==> src/rtl/usb_serial_echo_buf_pkg.sv <==
// Shared constants for the USB serial byte-stream stage and its FIFO.
package usb_serial_echo_buf_pkg;

  localparam logic MODE_LOOPBACK = 1'b0;
  localparam logic MODE_PATTERN  = 1'b1;

  localparam int DROP_CNT_W = 16;
  localparam logic [DROP_CNT_W-1:0] DROP_CNT_MAX = {DROP_CNT_W{1'b1}};

  // Saturating increment for the dropped-byte counter.
  function automatic logic [DROP_CNT_W-1:0] sat_inc(input logic [DROP_CNT_W-1:0] v);
    return (v == DROP_CNT_MAX) ? v : v + 1'b1;
  endfunction

endpackage

==> src/rtl/usb_sync_fifo.sv <==
// First-word-fall-through synchronous FIFO with wrap-bit pointers and a
// synchronous clear. Push/pop requests are qualified internally, so a push
// into a full FIFO is only accepted when a pop frees the slot in the same cycle.
module usb_sync_fifo #(
  parameter int DEPTH_LOG2 = 6,
  parameter int WIDTH      = 8
) (
  input  logic                  clk,
  input  logic                  rstn,
  input  logic                  clear,
  input  logic                  push,
  input  logic                  pop,
  input  logic [WIDTH-1:0]      wdata,
  output logic [WIDTH-1:0]      rdata,
  output logic                  full,
  output logic                  empty,
  output logic [DEPTH_LOG2:0]   level
);

  localparam int DEPTH = 1 << DEPTH_LOG2;

  logic [WIDTH-1:0]    mem [DEPTH];
  logic [DEPTH_LOG2:0] wr_ptr;
  logic [DEPTH_LOG2:0] rd_ptr;
  logic                do_push;
  logic                do_pop;

  assign empty   = (wr_ptr == rd_ptr);
  assign full    = (wr_ptr[DEPTH_LOG2] != rd_ptr[DEPTH_LOG2]) &&
                   (wr_ptr[DEPTH_LOG2-1:0] == rd_ptr[DEPTH_LOG2-1:0]);
  assign level   = wr_ptr - rd_ptr;
  assign rdata   = mem[rd_ptr[DEPTH_LOG2-1:0]];
  assign do_pop  = pop & ~clear & ~empty;
  assign do_push = push & ~clear & (~full | do_pop);

  // Storage write; contents need no reset because the pointers define validity.
  always_ff @(posedge clk) begin
    if (do_push) mem[wr_ptr[DEPTH_LOG2-1:0]] <= wdata;
  end

  // Pointer update; both wrap modulo 2**(DEPTH_LOG2+1).
  always_ff @(posedge clk) begin
    if (!rstn || clear) begin
      wr_ptr <= '0;
      rd_ptr <= '0;
    end else begin
      if (do_push) wr_ptr <= wr_ptr + 1'b1;
      if (do_pop)  rd_ptr <= rd_ptr + 1'b1;
    end
  end

endmodule

==> src/rtl/usb_serial_echo_buf.sv <==
// Application-side byte stage: echoes received bytes through a FIFO in
// LOOPBACK mode, or sources an incrementing byte stream in PATTERN mode.
// Handshake: a byte moves when send_valid & send_ready are both high at a
// posedge; send_valid/send_data come from registered state only and hold
// steady while send_ready is low. recv_valid is a strobe with no backpressure.
module usb_serial_echo_buf
  import usb_serial_echo_buf_pkg::*;
#(
  parameter int         DEPTH_LOG2    = 6,
  parameter logic [7:0] PATTERN_START = 8'h00
) (
  input  logic                  clk,
  input  logic                  rstn,
  input  logic                  usb_rstn,
  input  logic                  mode,
  input  logic [7:0]            recv_data,
  input  logic                  recv_valid,
  output logic [7:0]            send_data,
  output logic                  send_valid,
  input  logic                  send_ready,
  output logic [DEPTH_LOG2:0]   level,
  output logic                  overflow,
  output logic [DROP_CNT_W-1:0] drop_count,
  input  logic                  clear_stats
);

  logic       mode_q;
  logic       flush;
  logic       loopback;
  logic       fire;
  logic       fifo_push;
  logic       fifo_pop;
  logic       fifo_clear;
  logic       fifo_full;
  logic       fifo_empty;
  logic [7:0] fifo_rdata;
  logic       drop;
  logic [7:0] pat_cnt;
  logic       pat_valid;

  // A bus reset or any mode change empties the stage and restarts the pattern.
  assign flush      = ~usb_rstn | (mode != mode_q);
  assign loopback   = (mode_q == MODE_LOOPBACK);
  assign fire       = send_valid & send_ready;
  assign fifo_pop   = loopback & fire & ~flush;
  assign fifo_push  = loopback & recv_valid & ~flush;
  assign fifo_clear = flush | ~loopback;
  assign drop       = loopback & recv_valid & ~flush & fifo_full & ~fifo_pop;

  usb_sync_fifo #(
    .DEPTH_LOG2 (DEPTH_LOG2),
    .WIDTH      (8)
  ) u_fifo (
    .clk   (clk),
    .rstn  (rstn),
    .clear (fifo_clear),
    .push  (fifo_push),
    .pop   (fifo_pop),
    .wdata (recv_data),
    .rdata (fifo_rdata),
    .full  (fifo_full),
    .empty (fifo_empty),
    .level (level)
  );

  // Empty FIFO presents 0 so send_data is defined after reset.
  assign send_valid = loopback ? ~fifo_empty : pat_valid;
  assign send_data  = loopback ? (fifo_empty ? 8'h00 : fifo_rdata) : pat_cnt;

  // Registered copy of mode used to detect mode changes.
  always_ff @(posedge clk) begin
    if (!rstn) mode_q <= MODE_LOOPBACK;
    else       mode_q <= mode;
  end

  // Pattern source: valid rises one cycle after a clean, non-flushing cycle.
  always_ff @(posedge clk) begin
    if (!rstn) begin
      pat_cnt   <= PATTERN_START;
      pat_valid <= 1'b0;
    end else begin
      pat_valid <= usb_rstn & ~flush & (mode_q == MODE_PATTERN);
      if (flush)                pat_cnt <= PATTERN_START;
      else if (!loopback && fire) pat_cnt <= pat_cnt + 1'b1;
    end
  end

  // Drop statistics; clear_stats wins over a same-cycle drop.
  always_ff @(posedge clk) begin
    if (!rstn || clear_stats) begin
      overflow   <= 1'b0;
      drop_count <= '0;
    end else if (drop) begin
      overflow   <= 1'b1;
      drop_count <= sat_inc(drop_count);
    end
  end

endmodule

==> config.mk <==
export PLATFORM = asap7
export DESIGN_NAME = usb_serial_echo_buf
export DESIGN_NICKNAME = d
export VERILOG_FILES = /design/src/rtl/usb_serial_echo_buf_pkg.sv /design/src/rtl/usb_sync_fifo.sv /design/src/rtl/usb_serial_echo_buf.sv
export SDC_FILE = /design/constraint.sdc
export NUM_CORES = 1
export LEC_CHECK = 0
export BUFFER_PORTS_ARGS = -buffer_cell BUFx2_ASAP7_75t_R
export CAP_MARGIN = 5
export CORE_MARGIN = 1
export CORE_UTILIZATION = 60
export CORNER = BC
export DETAILED_ROUTE_END_ITERATION = 8
export GPL_TIMING_DRIVEN = 0
export PLACE_DENSITY = 0.88
export SYNTH_ARGS = -nofsm -noshare
export SYNTH_HDL_FRONTEND = slang
export SYNTH_SLANG_ARGS = --single-unit
==> constraint.sdc <==
# times in ps, capacitances in fF
create_clock -name clk -period 280 [get_ports clk]
set_input_delay 42 -clock clk [delete_from_list [all_inputs] [get_ports clk]]
set_output_delay 42 -clock clk [all_outputs]
set_load 2 [all_outputs]
==> metrics.csv, run 1 <==
stage;metric;value;unit
outcome;status;finished, violations left;
outcome;failed_checks;setup timing;
worst_setup_path;cp-end-kind;output port;
finish;nets;3182;
floorplan;dieHeight;27.7;µm
finish;multi_input_area;203;µm²
worst_setup_path;crit_fanout;10;
sta;hold_viol_final;0;
route;routedWlPerCell;3.58;µm
job;maxCapViolCount;0;
global_routing;grt_pass1_wl;16900;µm
route;m2Wirelength;3330;µm
sta;tightest_slew;108;ps
power_and_ir_drop;p_total;5.98;mW
placed_design;portBuffers;39;
route;routed.top_layer;M7;
logic_synthesis;synth_nets;3046;
logic_synthesis;yosysMostFrequentCell;NAND2x1;
finish;instances_no_fill;3421;
logic_synthesis;synth.top_cell.area_share;41.1;%
finish;fillers;2935;
cts;worstSkewPairLatency;80;ps
placed_design;dpl_cell_area;406;µm²
logic_synthesis;synth_area;397;µm²
worst_hold_path;min_path_type;input pin to register;
route;route.m3.wl;5600;µm
sta;fmax;2650;MHz
finish;area_growth_syn_to_layout;10.0;%
placed_design;pre_cts_ws;-50.3;ps
global_routing;grt_max_degree;28;
worst_setup_path;critPathArrivalTime;335;ps
floorplan;rows;94;
sta;rsz0062_at_grt;true;
placed_design;gp_congestion;0.713;
cts;htree_levels;1;
floorplan;dieArea;768;µm²
worst_setup_path;r2r_cells;10;
cts;clock_path_buffers;3;
sta;hold_ws;3.63;ps
cts;numCtsBuffers;28;
floorplan;coreArea;651;µm²
logic_synthesis;dominantRegCellSynth;DFFHQNx1;
sta;maxSlewViolCount;0;
cts;cts.clk_slew.worst_paths;18;ps
route;wl_m4;2390;µm
finish;final_util;67.0;%
finish;drive_above_1_share;39.7;%
placed_design;placed_cells;3302;
power_and_ir_drop;leakage;340;nW
sta;min_period_over_period;135;%
logic_synthesis;yosysUniqueCellTypes;43;
global_routing;overflow;0;
logic_synthesis;ys_warn_count;1;
floorplan;start_util;60.9;%
power_and_ir_drop;intPower;4.59;mW
route;via_per_inst;8.95;
worst_setup_path;critical_path_class;register to output port;
power_and_ir_drop;switching_power;1.39;mW
cts;cts.sinks;559;
logic_synthesis;synth-seq-cells;559;
route;routed_wl;12200;µm
logic_synthesis;synth-async-reset-ratio;0;%
cts;cts_tree;done;
power_and_ir_drop;p_seq_share;53.2;%
global_routing;grt_use_total;18.4;%
route;drt-initial-drc-count;953;
worst_setup_path;worst_setup_path_start_kind;register;
logic_synthesis;synth_cells;3027;
sta;layout_min_cycle_time;377;ps
placed_design;dp_hpwl;8390;µm
sta;setup_viol;116;
power_and_ir_drop;ir_worst_vdd;0.00784;V
worst_hold_path;whs_path_depth;3;
finish;num_antenna_cells;0;
sta;fin_setup_tns;-1453;ps
sta;final.setup.worst_slack;-97.1;ps
logic_synthesis;synth_area_leaders;DFFHQNx1 41%, NAND2x1 13%, OA21x2 11%;
finish;stdcell_area;436;µm²
power_and_ir_drop;power_frac_clock;39.9;%
logic_synthesis;synth.avg_cell_area;0.131;µm²
sta;finClkSkew;10.2;ps
power_and_ir_drop;swShare;23.3;%
route;drc;0;
global_routing;grt_pass1_vias;26700;
route;ant_nets;0;
logic_synthesis;yosysTopAreaCell;DFFHQNx1;
power_and_ir_drop;comb_power_share;6.9;%
floorplan;io_pins;48;
cts;cts-root-buf;BUFx8;
logic_synthesis;seq_area_frac_synth;41.1;%
worst_setup_path;cp.required;238;ps
floorplan;dieWidth;27.7;µm
sta;relSlewSlack;66.3;%
finish;seqCellArea;163;µm²
logic_synthesis;synth_common_cells;572 x NAND2x1, 559 x DFFHQNx1, 411 x OA21x2;
route;dr.pass1.iters;5;
power_and_ir_drop;powerDensity;13700;mW/mm²
route;vias;30600;
[power groups by stage]
stage                     Combinational (mW)  Clock [mW]  Sequential, mW
after floorplan                        0.329           0            3.28
after global placement                 0.386           0            3.29
after detailed placement               0.390           0            3.29
after CTS                              0.398        2.35            3.19
after global routing                   0.423        2.42            3.18
final                                  0.415        2.39            3.18
[state kept, by name, summed over array words and instances, names as in the netlist, named ones only]
signal	flops
u_fifo.mem	512
drop_count	16
pat_cnt	8
u_fifo.rd_ptr	7
u_fifo.wr_ptr	7
mode_q	1
overflow	1
pat_valid	1
[cell type report]
cell class / instances / share of cell area (%)
plain buffers: 278 / 6.96
clock buffers: 45 / 2.83
clock inverters: 7 / 0.214
inverters: 200 / 2.04
multi-input cells: 1977 / 46.5
flip-flops and latches: 559 / 37.4
well taps: 236 / 1.58
repair buffers: 119 / 2.55
[cells by family (layout without fill, tap and decap cells)]
kind of cell	count (synthesis)	count (layout)	synth area share, %
compound gates	950	950	26.4
xor+xnor	23	23	0.948
fa+ha+maj	6	6	0.272
buf+inv	491	649	8.29
flops	559	559	41.1
simple gates	998	998	23.0
[worst max-delay path: stages, from the launching register on]
cell	delay (ps)
DFFHQNx1	40
BUFx6f	18
BUFx6f	20
BUFx6f	18
AND2x2	18
AO21x1	12
AOI211x1	26
OR4x1	32
AO21x1	19
AO221x1	25
BUFx3	16
[routing by layer]
layer  track usage (%)  vias up
M3                36.1     3411
M6               0.259        8
M1                   -    10300
M7               0.117        -
M4                9.43      629
M5                7.11       71
M2                37.5    16100
[cell usage in the layout, fill, tap and decap left out, drive strengths merged, types with 98 or more instances in the layout]
cell,count
OA21,411
OA211,167
BUF,442
DFFHQN,559
INV,206
NOR2,99
OAI21,135
AO21,151
OR3,98
NAND2,577
[worst paths after layout]
check / from / slack, ps / end
worst max register to register: u_fifo.wr_ptr[6] / -19 / u_fifo.mem[40][6]
worst max-delay path: register / -97 / send_data[1]
worst min register to register: u_fifo.mem[27][0] / 35 / u_fifo.mem[27][0]
worst min-delay path: recv_data[5] / 4 / u_fifo.mem[57][5]
[what timing repair did]
action,in CTS,in global routing
pin swaps,15,17
resized for setup,210,88
setup buffers,16,38
gates cloned,5,10
setup endpoints to repair,83,110
hold endpoints to repair,14,0
hold buffers,11,0
Power figures use the tool's default switching activity.
==> run 2, diff against run 1 <==
Settings changed: SYNTH_HIERARCHICAL from default to 1, SYNTH_MINIMUM_KEEP_SIZE from default to 0.
==> run 2 against run 1 <==
  * The flow still finishes with violations (setup timing)
  * Routed wire length grew 17%
  * Worst setup slack got worse by 42 ps
  * Synthesized cell count up 1.1%
  * Sequential power fell by 5%
  * Critical path depth unchanged
  * Non-clock buffer count is 224 higher
  * Register-to-register slack worse by 60 ps
  * Critical path type unchanged
  * Critical endpoint is now send_data[7]
==> metrics.csv, run 2 <==
stage;metric;value;unit
logic_synthesis;dominantRegCellSynth;DFFHQNx1;
logic_synthesis;seq_area_frac_synth;42.0;%
cts;numCtsBuffers;28;
global_routing;overflow;0;
logic_synthesis;synth_area;388;µm²
outcome;status;finished, violations left;
sta;final.setup.worst_slack;-139;ps
route;vias;34100;
cts;cts_tree;done;
global_routing;grt_use_total;19.4;%
worst_setup_path;crit_fanout;10;
sta;setup_viol;546;
logic_synthesis;synth.top_cell.area_share;42.0;%
cts;cts.sinks;559;
logic_synthesis;yosysTopAreaCell;DFFHQNx1;
floorplan;dieArea;752;µm²
sta;rsz0062_at_grt;true;
route;m2Wirelength;3420;µm
cts;worstSkewPairLatency;80;ps
route;route.m3.wl;6730;µm
outcome;failed_checks;setup timing;
finish;largest_reg_flops;512;
route;ant_nets;0;
route;routed.top_layer;M7;
placed_design;gp_congestion;0.728;
sta;hold_viol_final;0;
worst_hold_path;hp-start;recv_data[6];
logic_synthesis;yosysMostFrequentCell;DFFHQNx1;
logic_synthesis;synth-async-reset-ratio;0;%
worst_hold_path;whs_path_depth;2;
logic_synthesis;synth_area_leaders;DFFHQNx1 42%, NAND2x1 10%, AO21x1 8.2%;
floorplan;start_util;60.9;%
floorplan;rows;93;
finish;area_growth_syn_to_layout;26.2;%
logic_synthesis;yosysUniqueCellTypes;45;
floorplan;io_pins;48;
power_and_ir_drop;ir_worst_vdd;0.00843;V
worst_setup_path;cp-end-kind;output port;
route;via_per_inst;9.22;
sta;maxSlewViolCount;0;
sta;min_period_over_period;150;%
worst_setup_path;critPathArrivalTime;377;ps
logic_synthesis;synth_nets;3076;
logic_synthesis;synth.avg_cell_area;0.127;µm²
worst_setup_path;r2r_cells;16;
cts;cts.clk_slew.worst_paths;17;ps
placed_design;portBuffers;39;
job;maxCapViolCount;0;
power_and_ir_drop;powerDensity;11300;mW/mm²
worst_setup_path;critical_path_class;register to output port;
sta;tightest_slew;75.6;ps
route;drt-initial-drc-count;1042;
route;routed_wl;14300;µm
floorplan;dieHeight;27.4;µm
sta;relSlewSlack;76.4;%
route;drc;0;
worst_setup_path;r2r-start;u_fifo/wr_ptr[1];
finish;layout_common_cells;556 x DFFHQNx1, 364 x AO21x1, 325 x NAND2x1;
logic_synthesis;synth_cells;3059;
global_routing;grt_max_degree;27;
cts;htree_levels;1;
global_routing;grt_pass1_wl;17800;µm
finish;num_antenna_cells;0;
cts;cts-root-buf;BUFx8;
route;dr.pass1.iters;5;
finish;drive_above_1_share;47.5;%
placed_design;dp_hpwl;8000;µm
worst_setup_path;worst_setup_path_start_kind;register;
sta;fmax;2390;MHz
sta;hold_ws;1.67;ps
power_and_ir_drop;leakage;433;nW
floorplan;dieWidth;27.4;µm
sta;layout_min_cycle_time;419;ps
route;routedWlPerCell;3.87;µm
logic_synthesis;synth_common_cells;559 x DFFHQNx1, 465 x NAND2x1, 364 x AO21x1;
cts;clock_path_buffers;3;
sta;fin_setup_tns;-32335;ps
logic_synthesis;ys_warn_count;33;
route;wl_m4;2780;µm
sta;finClkSkew;11.2;ps
logic_synthesis;synth-seq-cells;559;
global_routing;grt_pass1_vias;28600;
floorplan;coreArea;637;µm²
worst_hold_path;min_path_type;input pin to register;
finish;nets;3459;
finish;final_common_cell;DFFHQNx1;
worst_setup_path;cp.required;238;ps
-- run 2: critical path, stage by stage, from the launching register on --
cell and delay (ps):
DFFHQNx2 54, BUFx3 18, INVx2 7, AND2x4 22
BUFx6f 21, OA211x2 28, OR5x1 41, AO33x2 36
AO21x1 23, AO22x1 23, BUFx3 15
-- run 2: what timing repair did --
action                                  CTS  global route
hold endpoints to repair                 32             0
resized for setup                       542           305
endpoints found under the setup margin  552           553
pin swaps                                49            39
hold buffers                             12             0
gates cloned                             67             7
setup buffers                           188            46
-- run 2: per-layer routing --
layer | GRT usage [%] | vias to the layer above
M7 | 0.736 | -
M5 | 8.35 | 91
M4 | 8.62 | 1070
M6 | 0.777 | 22
M2 | 38.5 | 17500
M3 | 39.0 | 4408
M1 | - | 10900
-- run 2: area by class of cell --
cell class / count / area, µm²
Buffer: 265 / 36.2
Clock buffer: 42 / 11.4
Clock inverter: 9 / 0.802
Fill cell: 1929 / 148
Inverter: 263 / 11.8
Multi-Input combinational cell: 1969 / 216
Sequential cell: 559 / 163
Tap cell: 233 / 6.79
Timing Repair Buffer: 356 / 43.9
-- run 2: cells by family (layout without fill, tap and decap cells) --
logic type,count (synthesis),count (layout),share of synthesized area (%)
xor+xnor,21,21,0.872
fa+ha+maj,8,8,0.308
buf+inv,534,935,8.93
simple gates,1087,1090,25.5
compound gates,850,850,22.3
flops,559,559,42.0
-- run 2: path summary, 6_finish.rpt --
path / endpoint / slack, ps
worst max-delay path: send_data[7] / -139
worst min-delay path: u_fifo/mem[25][6] / 2
worst max register to register: u_fifo/mem[29][7] / -79
worst min register to register: overflow / 37
-- run 2: where the power goes --
part | internal [mW] | switching, mW
clock | 1.18 | 1.11
sequential | 3.01 | 0.0156
combinational | 0.0914 | 0.124
total | 4.28 | 1.25
-- run 2: through the flow --
step                      instance area [µm²]  instances  util, %  setup slack [ps]  power (mW)
after floorplan                           398       3059        -             -70.4        3.28
after global placement                    407       3331     63.9             -98.7        3.32
after detailed placement                  407       3331     63.9             -99.5        3.33
after CTS                                 468       3646     73.4              -116        5.47
after global routing                      490       3696     76.8              -135        5.57
final                                     490       3696     76.8              -139        5.53
==> run 3, diff against run 2 <==
Settings changed: CORE_UTILIZATION 60 to 57, GPL_TIMING_DRIVEN 0 to default.
Clock period 280 ps to 360 ps, I/O delays scaled along.
==> run 3 against run 2 <==
  * Register-to-register slack improved by 85 ps
  * Clock power fell by 23%
  * Largest power group unchanged
  * Combinational power shrank 32%
  * Clock-buffer cell count decreased by 4
  * Critical path depth fell by 2
  * Sequential share of layout area increased by 6.9 points
  * The flow still finishes with violations (setup timing)
  * Critical endpoint is now send_data[4]
  * Sequential power decreased by 22%
==> metrics.csv, run 3 (same netlist as run 2, synthesis figures left out) <==
stage;metric;value;unit
route;vias;27000;
sta;maxSlewViolCount;0;
finish;layout_common_cells;556 x DFFHQNx1, 463 x NAND2x1, 360 x AO21x1;
route;drc;0;
finish;nets;3015;
route;route.m3.wl;4200;µm
cts;cts.sinks;559;
global_routing;grt_use_total;12.2;%
finish;num_antenna_cells;0;
route;routedWlPerCell;2.63;µm
worst_setup_path;cp-end-kind;output port;
floorplan;dieWidth;28.1;µm
placed_design;portBuffers;47;
worst_setup_path;critical_path_class;register to output port;
cts;cts_tree;done;
worst_setup_path;crit_buf_inv;3;
worst_setup_path;cp.required;306;ps
worst_setup_path;r2r_cells;13;
cts;cts-root-buf;BUFx8;
worst_hold_path;hp-start;rstn;
outcome;failed_checks;setup timing;
route;m2Wirelength;2930;µm
sta;layout_min_cycle_time;426;ps
route;wl_m4;1270;µm
route;routed.top_layer;M7;
cts;worstSkewPairLatency;78;ps
global_routing;grt_max_degree;65;
route;drt-initial-drc-count;751;
power_and_ir_drop;leakage;298;nW
floorplan;coreArea;675;µm²
cts;numCtsBuffers;27;
job;maxCapViolCount;0;
floorplan;start_util;57.5;%
worst_hold_path;min_path_type;input pin to register;
worst_setup_path;crit_slowest_cell;DFFHQNx3;
finish;largest_reg_flops;512;
floorplan;io_pins;48;
cts;cts.clk_slew.worst_paths;15;ps
floorplan;dieArea;789;µm²
route;via_per_inst;8.28;
worst_hold_path;whs_path_depth;3;
worst_setup_path;path_depth;8;
outcome;status;finished, violations left;
global_routing;grt_pass1_vias;23600;
worst_setup_path;cp_slowest_stage_delay;61;ps
finish;final_common_cell;DFFHQNx1;
sta;hold_viol_final;0;
floorplan;rows;96;
finish;drive_above_1_share;26.8;%
sta;final.setup.worst_slack;-66.0;ps
sta;rsz0062_at_grt;true;
sta;relSlewSlack;34.3;%
global_routing;grt_pass1_wl;12700;µm
route;ant_nets;0;
placed_design;gp_congestion;0.621;
floorplan;dieHeight;28.1;µm
worst_setup_path;cp_top_family;compound AO/OA/AOI/OAI gates;
power_and_ir_drop;p_total;4.26;mW
worst_setup_path;worst_setup_path_start_kind;register;
finish;area_growth_syn_to_layout;4.46;%
worst_setup_path;path_cells;BUFx12f > BUFx12f > OA211x2 > OR5x1 > AO33x2 > AO21x1 > AO22x1 > BUFx3;
sta;min_period_over_period;118;%
sta;fmax;2350;MHz
route;routed_wl;8580;µm
power_and_ir_drop;ir_worst_vdd;0.00814;V
placed_design;dp_hpwl;5550;µm
route;dr.pass1.iters;6;
sta;finClkSkew;9.01;ps
worst_setup_path;cp_common_cell;BUFx12f;
sta;tightest_slew;210;ps
global_routing;overflow;0;
cts;htree_levels;1;
worst_setup_path;r2r-start;u_fifo/wr_ptr[0];
sta;setup_viol;8;
worst_setup_path;critPathArrivalTime;372;ps
finish;fillers;2984;
worst_setup_path;crit_fanout;40;
cts;clock_path_buffers;3;
power_and_ir_drop;powerDensity;10500;mW/mm²
placed_design;pre_cts_ws;7.29;ps
run 3: cell count changes in the layout (fill, tap and decap cells not counted), sizes merged:
cell and change:
AND2 -1, AND4 +1, BUF -446, CKINVDC +2, NAND2 -1
run 3: path summary, 6_finish.rpt:
path	endpoint	slack (ps)
worst max-delay path	send_data[4]	-66
worst max register to register	u_fifo/mem[31][7]	6
worst min register to register	overflow	37
worst min-delay path	mode_q	7
run 3: worst register-to-register path: cells and delay by family (launching register included):
| family | cells | stage delay [ps] |
|---|---|---|
| xor+xnor | 1 | 20 |
| buf+inv | 4 | 76 |
| simple gates | 6 | 143 |
| compound gates | 2 | 60 |
| flops | 1 | 43 |
run 3: layout make-up:
cell class / instances / area, µm² / share of cell area, %
inverters: 263 / 11.7 / 2.89
repair buffers: 179 / 19.8 / 4.89
flip-flops and latches: 559 / 163 / 40.2
multi-input cells: 1968 / 191 / 47.1
clock buffers: 38 / 11.2 / 2.76
clock inverters: 11 / 1.55 / 0.381
well taps: 241 / 7.03 / 1.73
run 3: routing by layer:
metal	vias to the layer above	track usage [%]
M2	14500	29.1
M5	8	1.60
M3	2234	25.1
M1	10100	-
M4	157	3.46
M6	2	0
M7	-	0
run 3: through the flow:
step	utilization (%)	hold slack, ps	instances	instance area (µm²)	TNS [ps]
after floorplan	-	35.4	3059	388	0
after global placement	57.2	37.1	3175	386	0
after detailed placement	57.2	37.0	3175	386	0
after CTS	59.5	0.562	3238	401	-427
after global routing	60.1	2.78	3259	405	-549
final	60.1	6.60	3259	405	-485
run 3: repair_timing:
| action | CTS | global route |
|---|---|---|
| setup buffers | 10 | 12 |
| pin swaps | 13 | 21 |
| hold buffers | 3 | 0 |
| gates resized for setup | 38 | 38 |
| setup endpoints to repair | 10 | 257 |
| hold endpoints to repair | 2 | 0 |
| cloned | 1 | 9 |
run 3: power breakdown:
group / internal (mW) / leakage (nW) / switching, mW
combinational: 0.0599 / 214 / 0.0860
sequential: 2.34 / 71.7 / 0.00950
clock: 0.915 / 12.1 / 0.849
total: 3.32 / 298 / 0.944
